### src/rtl/pipeline_front_regs.sv
// Purpose : PC register, IF/ID and ID/EX pipeline registers, plus stall/flush performance counters.
// Latency : if_instr at cycle N appears in id_instr at N+1; its decode appears in ex_* at N+2.
// Backpres: pc_write_enable / if_id_write_enable low hold PC / IF/ID; ID/EX takes a bubble instead.
//
// Ports
//   clk, rst                 : single clock, synchronous active-high reset (overrides everything)
//   pc_write_enable          : 0 holds the PC (stall)
//   if_id_write_enable       : 0 holds IF/ID and forces a bubble into ID/EX (load-use)
//   flush_ex                 : 1 forces a bubble into ID/EX
//   pc_redirect, redirect_target : resolved branch/jump; PC jumps, IF/ID is squashed
//   if_instr                 : instruction fetched at pc
//   id_*                     : decode-stage fields for the instruction currently in IF/ID
//   pc, id_*, ex_*           : registered stage contents
//   stall_cycles, flush_cycles : saturating performance counters
module pipeline_front_regs #(
    parameter int unsigned     XLEN      = 32,
    parameter logic [XLEN-1:0] RESET_PC  = 32'h0000_0000,
    parameter logic [31:0]     NOP_INSTR = 32'h0000_0013
) (
    input  logic            clk,
    input  logic            rst,

    // hazard / redirect controls
    input  logic            pc_write_enable,
    input  logic            if_id_write_enable,
    input  logic            flush_ex,
    input  logic            pc_redirect,
    input  logic [XLEN-1:0] redirect_target,

    // fetch
    input  logic [31:0]     if_instr,

    // decode fields
    input  logic [4:0]      id_rs1,
    input  logic [4:0]      id_rs2,
    input  logic [4:0]      id_rd,
    input  logic [XLEN-1:0] id_rs1_data,
    input  logic [XLEN-1:0] id_rs2_data,
    input  logic [XLEN-1:0] id_imm,
    input  logic [3:0]      id_alu_ctrl,
    input  logic            id_regwrite,
    input  logic            id_memread,
    input  logic            id_memwrite,
    input  logic            id_branch,
    input  logic            id_jump,

    // fetch address
    output logic [XLEN-1:0] pc,

    // IF/ID contents
    output logic [XLEN-1:0] id_pc,
    output logic [31:0]     id_instr,
    output logic            id_valid,

    // ID/EX contents
    output logic [XLEN-1:0] ex_pc,
    output logic [XLEN-1:0] ex_rs1_data,
    output logic [XLEN-1:0] ex_rs2_data,
    output logic [XLEN-1:0] ex_imm,
    output logic [4:0]      ex_rs1,
    output logic [4:0]      ex_rs2,
    output logic [4:0]      ex_rd,
    output logic [3:0]      ex_alu_ctrl,
    output logic            ex_regwrite,
    output logic            ex_memread,
    output logic            ex_memwrite,
    output logic            ex_branch,
    output logic            ex_jump,
    output logic            ex_valid,

    // performance counters
    output logic [31:0]     stall_cycles,
    output logic [31:0]     flush_cycles
);

    // ------------------------------------------------------------------
    // Stage register layouts
    // ------------------------------------------------------------------
    typedef struct packed {
        logic [XLEN-1:0] pc;
        logic [31:0]     instr;
        logic            valid;
    } ifid_t;

    typedef struct packed {
        logic [XLEN-1:0] pc;
        logic [XLEN-1:0] rs1_data;
        logic [XLEN-1:0] rs2_data;
        logic [XLEN-1:0] imm;
        logic [4:0]      rs1;
        logic [4:0]      rs2;
        logic [4:0]      rd;
        logic [3:0]      alu_ctrl;
        logic            regwrite;
        logic            memread;
        logic            memwrite;
        logic            branch;
        logic            jump;
        logic            valid;
    } idex_t;

    localparam logic [31:0] CNT_MAX = 32'hFFFF_FFFF;

    // ------------------------------------------------------------------
    // State
    // ------------------------------------------------------------------
    logic [XLEN-1:0] pc_q,    pc_d;
    ifid_t           ifid_q,  ifid_d;
    idex_t           idex_q,  idex_d;
    logic [31:0]     stall_q, stall_d;
    logic [31:0]     flush_q, flush_d;

    logic            idex_bubble;

    // ------------------------------------------------------------------
    // PC next state: hold beats redirect beats sequential fetch.
    // The +4 is naturally modulo 2^XLEN, so the top word wraps to 0.
    // ------------------------------------------------------------------
    always_comb begin
        pc_d = pc_q;
        if (pc_write_enable) begin
            if (pc_redirect) begin
                pc_d = redirect_target;
            end else begin
                pc_d = pc_q + XLEN'(4);
            end
        end
    end

    // ------------------------------------------------------------------
    // IF/ID next state. A stall holds the register even when a redirect
    // is pending, so the stalled instruction is not lost; the redirect is
    // expected to be re-presented once the stall clears.
    // ------------------------------------------------------------------
    always_comb begin
        ifid_d = ifid_q;
        if (if_id_write_enable) begin
            if (pc_redirect) begin
                ifid_d.pc    = pc_q;
                ifid_d.instr = NOP_INSTR;
                ifid_d.valid = 1'b0;
            end else begin
                ifid_d.pc    = pc_q;
                ifid_d.instr = if_instr;
                ifid_d.valid = 1'b1;
            end
        end
    end

    // ------------------------------------------------------------------
    // ID/EX next state. A held IF/ID means the instruction in decode will
    // be re-issued next cycle, so EX must see a bubble now (load-use),
    // independent of flush_ex.
    // ------------------------------------------------------------------
    assign idex_bubble = flush_ex || !if_id_write_enable;

    always_comb begin
        idex_d = '0;
        if (!idex_bubble) begin
            idex_d.pc       = ifid_q.pc;
            idex_d.rs1_data = id_rs1_data;
            idex_d.rs2_data = id_rs2_data;
            idex_d.imm      = id_imm;
            idex_d.rs1      = id_rs1;
            idex_d.rs2      = id_rs2;
            idex_d.rd       = id_rd;
            idex_d.alu_ctrl = id_alu_ctrl;
            idex_d.valid    = ifid_q.valid;
            // A squashed decode slot must never write state downstream.
            idex_d.regwrite = id_regwrite && ifid_q.valid;
            idex_d.memread  = id_memread  && ifid_q.valid;
            idex_d.memwrite = id_memwrite && ifid_q.valid;
            idex_d.branch   = id_branch   && ifid_q.valid;
            idex_d.jump     = id_jump     && ifid_q.valid;
        end
    end

    // ------------------------------------------------------------------
    // Saturating performance counters
    // ------------------------------------------------------------------
    always_comb begin
        stall_d = stall_q;
        if (!pc_write_enable && (stall_q != CNT_MAX)) begin
            stall_d = stall_q + 32'd1;
        end
    end

    always_comb begin
        flush_d = flush_q;
        if (flush_ex && (flush_q != CNT_MAX)) begin
            flush_d = flush_q + 32'd1;
        end
    end

    // ------------------------------------------------------------------
    // Registers. Reset wins over every other input, discarding any
    // stall or redirect that was in flight.
    // ------------------------------------------------------------------
    always_ff @(posedge clk) begin
        if (rst) begin
            pc_q         <= RESET_PC;
            ifid_q.pc    <= RESET_PC;
            ifid_q.instr <= NOP_INSTR;
            ifid_q.valid <= 1'b0;
            idex_q       <= '0;
            stall_q      <= '0;
            flush_q      <= '0;
        end else begin
            pc_q         <= pc_d;
            ifid_q       <= ifid_d;
            idex_q       <= idex_d;
            stall_q      <= stall_d;
            flush_q      <= flush_d;
        end
    end

    // ------------------------------------------------------------------
    // Outputs come straight from registers
    // ------------------------------------------------------------------
    assign pc           = pc_q;

    assign id_pc        = ifid_q.pc;
    assign id_instr     = ifid_q.instr;
    assign id_valid     = ifid_q.valid;

    assign ex_pc        = idex_q.pc;
    assign ex_rs1_data  = idex_q.rs1_data;
    assign ex_rs2_data  = idex_q.rs2_data;
    assign ex_imm       = idex_q.imm;
    assign ex_rs1       = idex_q.rs1;
    assign ex_rs2       = idex_q.rs2;
    assign ex_rd        = idex_q.rd;
    assign ex_alu_ctrl  = idex_q.alu_ctrl;
    assign ex_regwrite  = idex_q.regwrite;
    assign ex_memread   = idex_q.memread;
    assign ex_memwrite  = idex_q.memwrite;
    assign ex_branch    = idex_q.branch;
    assign ex_jump      = idex_q.jump;
    assign ex_valid     = idex_q.valid;

    assign stall_cycles = stall_q;
    assign flush_cycles = flush_q;

endmodule

### config.mk
export PLATFORM = ihp-sg13g2
export DESIGN_NAME = pipeline_front_regs
export DESIGN_NICKNAME = d
export VERILOG_FILES = /design/src/rtl/pipeline_front_regs.sv
export SDC_FILE = /design/constraint.sdc
export NUM_CORES = 1
export LEC_CHECK = 0
export BUFFER_PORTS_ARGS = -buffer_cell sg13g2_buf_2
export CAP_MARGIN = 40
export CORE_MARGIN = 30
export CORE_UTILIZATION = 40
export CTS_CLUSTER_DIAMETER = 120
export CTS_CLUSTER_SIZE = 6
export DETAILED_ROUTE_END_ITERATION = 12
export PLACE_DENSITY = 0.71
export SYNTH_ARGS = -nofsm -noshare
export SYNTH_HDL_FRONTEND = slang
export SYNTH_SLANG_ARGS = --single-unit
### constraint.sdc
create_clock -name clk -period 2.6 [get_ports clk]
set_clock_uncertainty 0.1 [all_clocks]
set_input_delay 0.13 -clock clk [delete_from_list [all_inputs] [get_ports clk]]
set_output_delay 0.13 -clock clk [all_outputs]
set_load 0.05 [all_outputs]
# --- Word level (Yosys, flattened, before mapping) ---
# Cells that the tools add are included.
word_totals:
  register_bits: 314
  latchBits: 0
  ramBits: 0
  rom_bits: 0
  input_bits: 190
  out_inout_bits: 314
  memories: 0
op_classes:
  add_sub_neg: 3
  mul: 0
  div: 0
  magnitude_cmp: 0
  eq_ne: 2
  shifts: 0
  n_mux: 2
  bitwise_logic: 0
  reduce_logical: 11
op_table:
  columns: ["operator", "n"]
  rows:
  - ["32-bit by 1-bit adder with 32-bit output, second input constant", 2]
  - ["32-bit != test, second input constant", 2]
  - ["33-bit two-way mux", 1]
  - ["32-bit by 3-bit adder with 32-bit output, second input constant", 1]
  - ["32-bit two-way mux", 1]
  - ["1-bit logical AND", 7]
  - ["1-bit zero test", 2]
  - ["2-bit OR reduction", 1]
  - ["1-bit logical OR", 1]

# --- Longest topological paths before layout ---
# Gate-level depths: netlist of the first run.
depth:
  ltp_word: 3
  depth_mapped: 8
  mapped_depth_nobuf: 5

# --- Worst setup path before layout of the first run ---
# Ideal clock, no wire load.
synth_timing:
  path_kind: "register to register"
  from: "register stall_q[8] (netlist: stall_cycles[8])"
  to: "register stall_q[29] (netlist: stall_cycles[29])"
  arrival_ns: 1.396
  t_required_ns: 2.383
  slack_ns: 0.987
  path_stages_with_launch: 9
  path_buffers: 3
  period_less_slack_ns: 1.613
  path_cell_list: "dfrbpq_1 -> buf_4 -> nand4_1 -> nor4_1 -> buf_2 -> and4_1 -> buf_2 -> mux2_1 -> and2_1"
synth_between:
  elab_chain_len: 2
  word_cells_on_any_way: 3
  classes_between: "add/sub: 1; eq/ne: 1; reduce/logical: 1"
synth_rtl:
  columns: ["item", "line_no", "text"]
  rows:
  - ["start, declared", "110", "logic [31:0] stall_q, stall_d;"]
  - ["start signal, assigned", "212", "stall_q <= stall_d;"]
  - ["branches (longest 2 deep; another with 32-bit by 1-bit adder with 32-bit output)", null, null]
# Several ways; the timed one is not identified.
# A chain may end at the register's enable or synchronous reset.

# --- Worst setup path after layout of the first run ---
layout_timing:
  from: "input port flush_ex"
  to: "register idex_q, in the netlist ex_rs1_data[12]"
layout_between:
  elab_chain_len: 2
layout_rtl:
  columns: ["item", "line_no", "text"]
  rows:
  - ["start, declared", "26", "input logic flush_ex,"]
  - ["1-bit logical OR", "155", "assign idex_bubble = flush_ex || !if_id_write_enable;"]
  - ["2-bit OR reduction (no line)", null, null]
  - ["end signal, assigned", "211", "idex_q <= idex_d;"]
  - ["end, declared", "109", "idex_t idex_q, idex_d;"]
# No other way between the ends.

==> results.toml, run 1 <==
[critical_path]
path_buf_inv = 5
critical_path.slowest_cell = "nor3_1"
r2r-end = "stall_cycles[2]"
crit_type = "in2reg"
arrival_ns = 2.13
path_max_fanout = 8
ff2ff_path_depth = 5
regToRegSetupSlack_ns = 0.78
cp-start-kind = "input port"
max_stage_delay_ns = 0.60
crit_chain = "dlygate4sd3_1 > buf_2 > nor3_1 > buf_1 > buf_1 > buf_1 > and2_1"
r2r_start = "stall_cycles[9]"
path_depth = 7
crit_start = "flush_ex"
setup.worst_path.end_class = "flop"
crit_path_frequent_cell = "buf_1"
endpoint = "ex_rs1_data[12]"
crit_required_ns = 2.70
crit_family = "buffers and inverters"

[sta]
setup_tns_ns = 0
hold_ws_ns = 0.0480
max_freq_mhz = 492
finalSetupViolCount = 0
drv_fanout = 0
rsz0062_at_grt = "no"
period_needed_ns = 2.03
finalHoldViolations = 0
worst_pin_slew_ns = 0.761
drv_slew = 0
relSlewSlack_pct = 69.7
fin_crit_sh_pct = 78.1

[grt]
grt_pass1_vias = 13400
grt_usage_pct = 11.7
grt_max_degree = 9
antenna_found_initial = 0
overflow = 0
grt_pass1_wl_um = 120000

[placement]
placed_area_sq_mm = 0.0313
dp_hpwl_um = 62900
globalplace.congestion = 0.686
portBuffers = 503

[floorplanning]
core_sq_mm = 0.0607
die_y_um = 308
dieArea_sq_mm = 0.0947
start_util_pct = 40.4
die_x_um = 308
num_rows = 65
ioPinCount = 504
tap_cells = 0

[finish]
antenna_cells = 0
final_cell_mix = "buf_2 (505), dfrbpq_1 (314), tiehi (314), dlygate4sd3_1 (186), and2_1 (173)"
design_area_sq_mm = 0.0371
final_layout_size_suffix_gt1_share_pct = 24.7
final_common_cell = "buf_2"
nNetsFinal = 2554
fill_cells = 2928
areaGrowthSynthToFinish_pct = 51.0

[clock_tree]
clk_latency_ns = 0.34
path_clk_slew_ns = 0.03
clkSinkCount = 314
hold_buffers = 185
cts_made_buffers = 62
clockBufferDepth = 3
htree_levels = 3
cts_tree = "built"
cts_setup_buffers = 0
cts_resized = 0
clockRootBuffer = "buf_8"

[route]
drc_errors = 0
avgViaCountPerCell = 5.72
firstDrtPassIters = 5
drtIter0Drc = 1045
wl_um = 88100
ant_nets = 0
via_count = 13500
post_drt_wl_per_cell_um = 37.2

[yosys]
synth_area_per_cell_sq_um = 18.8
ys_ff_latch = 314
yosys.cell_types.count = 35
synth.cell_area_sq_mm = 0.0245
yosys_warnings = 1
syn_inst = 1303
ys_seq_area_share_pct = 62.7
synthFlopType = "dfrbpq_1"

[outcome]
status = "completed"

[run]
maxCapViolCount = 0

[pwr]
finalPower_mw = 12.7
leakage_nw = 1790
powerDensity_mw_per_mm2 = 341
peakVddDrop_v = 0.00528

[worst_hold_path]
hp-class = "in2reg"
-- cell families (layout without fill, tap and decap cells) --
logic type,Yosys count,count (layout),synth area share (%)
and+or+nand+nor,605,605,22.2
buffers and inverters,139,889,4.30
muxes,25,25,1.85
other,1,314,0.0296
xor gates and xnor gates,5,5,0.296
AOI/OAI and AO/OA,214,214,8.59
DFF,314,314,62.7
-- report_power, final --
group | internal, mW | switching (mW) | total (mW)
Clock | 3.36 | 1.65 | 5.01
Sequential | 6.68 | 0.0586 | 6.74
Combinational | 0.358 | 0.542 | 0.901
Total | 10.4 | 2.25 | 12.7
-- worst register-to-register path, delay by kind of cell, from the launching register on --
family	cells	stage delay, ns
simple gates	3	1.08
compound gates	2	0.26
flops	1	0.25
-- cell type report --
| cell class | count | area, sq um | area share (%) |
|---|---|---|---|
| timing repair buffer | 792 | 8370 | 22.6 |
| multi-input combinational | 849 | 8090 | 21.8 |
| sequential | 314 | 15400 | 41.5 |
| clock inverter | 1 | 10.9 | 0.0294 |
| inverter | 31 | 169 | 0.455 |
| tie | 314 | 2280 | 6.15 |
| clock buffer | 65 | 2750 | 7.43 |
-- state kept, by name, summed over array words and instances, names as in the netlist, 32 cells and up --
name and cells:
ex_imm 32, ex_pc 32, ex_rs1_data 32, ex_rs2_data 32
flush_cycles 32, id_instr 32, id_pc 32, pc 32
stall_cycles 32
-- how the worst min path moves through the flow --
stage	cells past startpoint	startpoint	slack, ns	end
detailed placement	1	id_pc[12]	0.18	ex_pc[12]
CTS	4	redirect_target[12]	0.0003	pc[12]
finish	4	redirect_target[7]	0.05	pc[7]
global placement	1	id_pc[24]	0.17	ex_pc[24]
floorplan	1	id_alu_ctrl[0]	0.12	ex_alu_ctrl[0]
global route	4	redirect_target[9]	0.009	pc[9]
-- through the flow --
step	std cells	util [%]	worst slack, ns
finish	2366	61.0	0.569
global route	2366	61.0	0.488
CTS	2365	61.0	0.674
detailed placement	2114	51.5	0.538
global placement	2114	51.5	0.533
floorplan	1616	-	0.987
-- synthesized netlist by cell type, types with 29 or more instances --
| master | count | area, sq um |
|---|---|---|
| nor2_1 | 106 | 769 |
| nand4_1 | 29 | 316 |
| a22oi_1 | 41 | 445 |
| o21ai_1 | 68 | 617 |
| a21oi_1 | 87 | 789 |
| dfrbpq_1 | 314 | 15400 |
| nand3_1 | 33 | 299 |
| inv_1 | 31 | 169 |
| buf_1 | 79 | 573 |
| and2_1 | 173 | 1570 |
| nor3_1 | 41 | 372 |
| nand2_1 | 108 | 784 |
-- per-layer routing --
layer | global-route usage [%] | vias to the layer above | routed length (um)
Metal5 | 0.0654 | - | 171
Metal4 | 0.493 | 8 | 3890
Metal3 | 18.7 | 559 | 40300
Metal2 | 28.4 | 6481 | 43700
Metal1 | - | 6490 | -
(Power assumes the default switching activity.)
==> run 2: changes to the inputs <==
Clock period 2.6 ns to 2 ns, I/O delays scaled along.
==> results.toml, run 2 (same netlist as run 1, synthesis figures left out) <==
[route]
avgViaCountPerCell = 5.62
ant_nets = 0
metal2Wirelength_um = 43800
wl_um = 86300
wl_metal3_um = 39300
wl_metal4_um = 2830
drc_errors = 0
via_count = 13400
top_layer_used = "Metal5"
post_drt_wl_per_cell_um = 36.3
firstDrtPassIters = 5
drtIter0Drc = 1053

[worst_hold_path]
hp-class = "in2reg"

[floorplanning]
core_sq_mm = 0.0607
die_x_um = 308
ioPinCount = 504
start_util_pct = 40.4
num_rows = 65
dieArea_sq_mm = 0.0947
tap_cells = 0
die_y_um = 308

[finish]
final_cell_mix = "buf_2 (509), dfrbpq_1 (314), tiehi (314), dlygate4sd3_1 (190), and2_1 (173)"
multi_input_area_sq_mm = 0.00809
final_layout_size_suffix_gt1_share_pct = 24.9
final_common_cell = "buf_2"
instances_no_fill = 2379
fill_cells = 2899
areaGrowthSynthToFinish_pct = 51.8
ff_latch_area_sq_mm = 0.0154
nNetsFinal = 2567
antenna_cells = 0

[pwr]
powerDensity_mw_per_mm2 = 441
peakVddDrop_v = 0.00712
leakage_nw = 1790

[critical_path]
max_stage_delay_ns = 0.41
crit_type = "reg2reg"
critical_path.slowest_cell = "nor4_1"
crit_path_frequent_cell = "nand4_1"
arrival_ns = 1.82
crit_chain = "nand4_1 > nor4_1 > nand4_1 > a21o_1 > a21oi_1"
setup.worst_path.end_class = "flop"
crit_required_ns = 2.11
cp-start-kind = "flop"
path_max_fanout = 8

[clock_tree]
clockBufferDepth = 3
htree_levels = 3
clkSinkCount = 314
hold_buffers = 190
path_clk_slew_ns = 0.03
cts_resized = 0
cts_tree = "built"
cts_made_buffers = 62
cts_setup_buffers = 0
clk_latency_ns = 0.33
clockRootBuffer = "buf_8"

[sta]
rsz0062_at_grt = "no"
max_freq_mhz = 583
timing.final.ws_setup_ns = 0.285
setup_tns_ns = 0
worst_pin_slew_ns = 0.577
fin_crit_sh_pct = 85.8
finalSetupViolCount = 0
drv_slew = 0
period_needed_ns = 1.72
relSlewSlack_pct = 77.0
drv_fanout = 0
finalHoldViolations = 0

[placement]
portBuffers = 503
post-place-ws_ns = 0.255
dp_hpwl_um = 62500
globalplace.congestion = 0.674
placed_cells = 2123

[grt]
grt_max_degree = 9
grt_pass1_wl_um = 119000
overflow = 0
grt_pass1_vias = 13600
antenna_found_initial = 0
grt_usage_pct = 11.4

[outcome]
status = "completed"

[run]
maxCapViolCount = 0
==> run 2: per-stage QoR <==
step / area, sq um / power [mW] / hold slack, ns / utilization (%)
finish: 37200 / 16.4 / 0.0178 / 61.3
floorplan: 26800 / 9.31 / 0.0865 / -
global placement: 31400 / 9.68 / 0.151 / 51.7
CTS: 37200 / 16.3 / 0.00117 / 61.3
global route: 37200 / 16.7 / 0.0167 / 61.3
detailed placement: 31400 / 9.70 / 0.152 / 51.7
==> run 2: critical path: cells and delay by family (launching register included) <==
kind	cells	cell delay, ns
DFF	1	0.25
and+or+nand+nor	3	0.97
AOI/OAI and AO/OA	2	0.26
==> run 2: power by group <==
group	switching [mW]	internal (mW)
Clock	2.13	4.37
Sequential	0.0751	8.68
Combinational	0.703	0.475
==> run 2: layout make-up <==
type	instances	share of cell area [%]
Sequential cell	314	41.3
Inverter	31	0.453
Clock buffer	65	7.39
Multi-Input combinational cell	849	21.7
Timing Repair Buffer	805	23.0
Tie cell	314	6.12
Clock inverter	1	0.0292
==> run 2: final timing paths <==
path	start	endpoint	slack, ns	depth (start not counted)
max	stall_cycles[8]	stall_cycles[2]	0.28	5
min	pc_write_enable	stall_cycles[1]	0.02	5
max reg2reg	stall_cycles[8]	stall_cycles[2]	0.28	5
min reg2reg	id_pc[9]	ex_pc[9]	0.18	1
==> run 2: routing by layer <==
metal / GRT usage, % / vias to the layer above
Metal5: 0.0981 / -
Metal4: 0.439 / 22
Metal3: 18.4 / 428
Metal1: - / 6517
Metal2: 27.9 / 6393
==> run 3: changes to the inputs <==
Settings changed: CORE_ASPECT_RATIO set to 1.5.
==> results.toml, run 3 (same netlist as run 1, synthesis figures left out) <==
[outcome]
status = "completed"

[clock_tree]
cts_made_buffers = 62
clkSinkCount = 314
clk_latency_ns = 0.29
cts_tree = "built"
clockRootBuffer = "buf_16"
path_clk_slew_ns = 0.02
htree_levels = 3
clockBufferDepth = 3

[route]
firstDrtPassIters = 5
avgViaCountPerCell = 5.60
wl_metal4_um = 2690
wl_um = 85600
wl_metal3_um = 44300
ant_nets = 0
drtIter0Drc = 921
post_drt_wl_per_cell_um = 36.1
drc_errors = 0
metal2Wirelength_um = 38300
via_count = 13300

[critical_path]
crit_type = "in2reg"
arrival_ns = 1.95
crit_required_ns = 2.05
setup.worst_path.end_class = "flop"
crit_chain = "dlygate4sd3_1 > buf_2 > nor3_1 > buf_2 > buf_2 > buf_1 > and2_1"
path_buf_inv = 5
critical_path.slowest_cell = "nor3_1"
path_max_fanout = 8
crit_family = "buffers and inverters"
max_stage_delay_ns = 0.63
cp-start-kind = "input port"
crit_path_frequent_cell = "buf_2"

[floorplanning]
start_util_pct = 40.2
num_rows = 80
die_x_um = 262
ioPinCount = 504
die_y_um = 363
dieArea_sq_mm = 0.0953
tap_cells = 0
core_sq_mm = 0.0610

[sta]
period_needed_ns = 1.89
rsz0062_at_grt = "no"
finalHoldViolations = 0
worst_pin_slew_ns = 0.806
drv_slew = 0
setup_tns_ns = 0
fin_crit_sh_pct = 94.6
finalSetupViolCount = 0
timing.final.ws_setup_ns = 0.108
max_freq_mhz = 528
relSlewSlack_pct = 67.8
drv_fanout = 0

[finish]
fill_cells = 2874
nNetsFinal = 2557
final_cell_mix = "buf_2 (509), dfrbpq_1 (314), tiehi (314), dlygate4sd3_1 (179), and2_1 (173)"
final_common_cell = "buf_2"
final_layout_size_suffix_gt1_share_pct = 25.1
antenna_cells = 0
areaGrowthSynthToFinish_pct = 52.1

[pwr]
p_comb_share_pct = 6.9
power.clock.fraction_pct = 41.1
peakVddDrop_v = 0.0134
pwr-share-seq_pct = 52.0
powerDensity_mw_per_mm2 = 452
power.switching_mw = 2.98
internal_power_mw = 13.9
power.share.switching_pct = 17.7
leakage_nw = 1810

[placement]
dp_hpwl_um = 62000
portBuffers = 503
post-place-ws_ns = 0.0447
globalplace.congestion = 0.659

[grt]
overflow = 0
antenna_found_initial = 0
grt_pass1_vias = 13300
grt_max_degree = 9
grt_usage_pct = 11.5
grt_pass1_wl_um = 119000

[run]
maxCapViolCount = 0

[worst_hold_path]
hp-class = "in2reg"
run 3: cell count changes in the layout (fill, tap and decap cells not counted), sizes merged:
cell / previous run / this run
buf: 680 / 681
dlygate4sd3: 190 / 179
run 3: routing by layer:
metal,GRT usage [%],part of all wire (%),vias to the layer above
Metal3,20.8,52,415
Metal1,-,-,6507
Metal2,25.1,45,6335
Metal5,0.0758,0.38,-
Metal4,0.184,3.1,14
run 3: worst reg2reg max path: cells and delay by family (launching register included):
| family | cells | stage delay, ns |
|---|---|---|
| flops | 1 | 0.26 |
| simple gates | 3 | 0.81 |
| buf+inv | 1 | 0.20 |
| compound gates | 2 | 0.25 |
run 3: timing repair:
action,4_1_cts,5_1_grt
setup buffers,0,0
hold buffers,179,0
resized for setup,0,0
endpoints found under the hold margin,185,0
run 3: layout make-up:
type                            instances  area (sq um)  area share, %
Multi-Input combinational cell        849          8090           21.7
Clock inverter                          1          10.9         0.0292
Tie cell                              314          2280           6.11
Clock buffer                           65          2950           7.90
Timing Repair Buffer                  795          8430           22.6
Inverter                               31           169          0.452
Sequential cell                       314         15400           41.2
run 3: final timing paths:
check	cells past startpoint	start	slack, ns	end
worst max-delay path	7	flush_ex	0.11	ex_imm[27]
worst min-delay path	4	redirect_target[4]	0.03	pc[4]
worst max register to register	6	stall_cycles[8]	0.26	stall_cycles[10]
worst min register to register	1	id_pc[9]	0.18	ex_pc[9]
run 3: per-stage QoR:
| step | utilization [%] | instances | total power, mW | hold slack (ns) | instance area, sq um |
|---|---|---|---|---|---|
| after CTS | 61.2 | 2369 | 16.8 | 0.00261 | 37300 |
| after detailed placement | 51.6 | 2124 | 9.70 | 0.153 | 31400 |
| after global routing | 61.2 | 2369 | 17.2 | 0.00564 | 37300 |
| after global placement | 51.5 | 2123 | 9.69 | 0.151 | 31400 |
| after floorplan | - | 1616 | 9.31 | 0.0865 | 26800 |
| final | 61.2 | 2369 | 16.9 | 0.0330 | 37300 |
run 3: power by group through the flow:
| stage | clock, mW | combinational [mW] | sequential [mW] |
|---|---|---|---|
| 3_3_place_gp | 0 | 0.871 | 8.82 |
| 3_5_place_dp | 0 | 0.882 | 8.82 |
| 5_1_grt | 7.19 | 1.24 | 8.77 |
| 6_report | 6.93 | 1.16 | 8.76 |
| 2_1_floorplan | 0 | 0.273 | 9.03 |
| 4_1_cts | 6.90 | 1.12 | 8.76 |
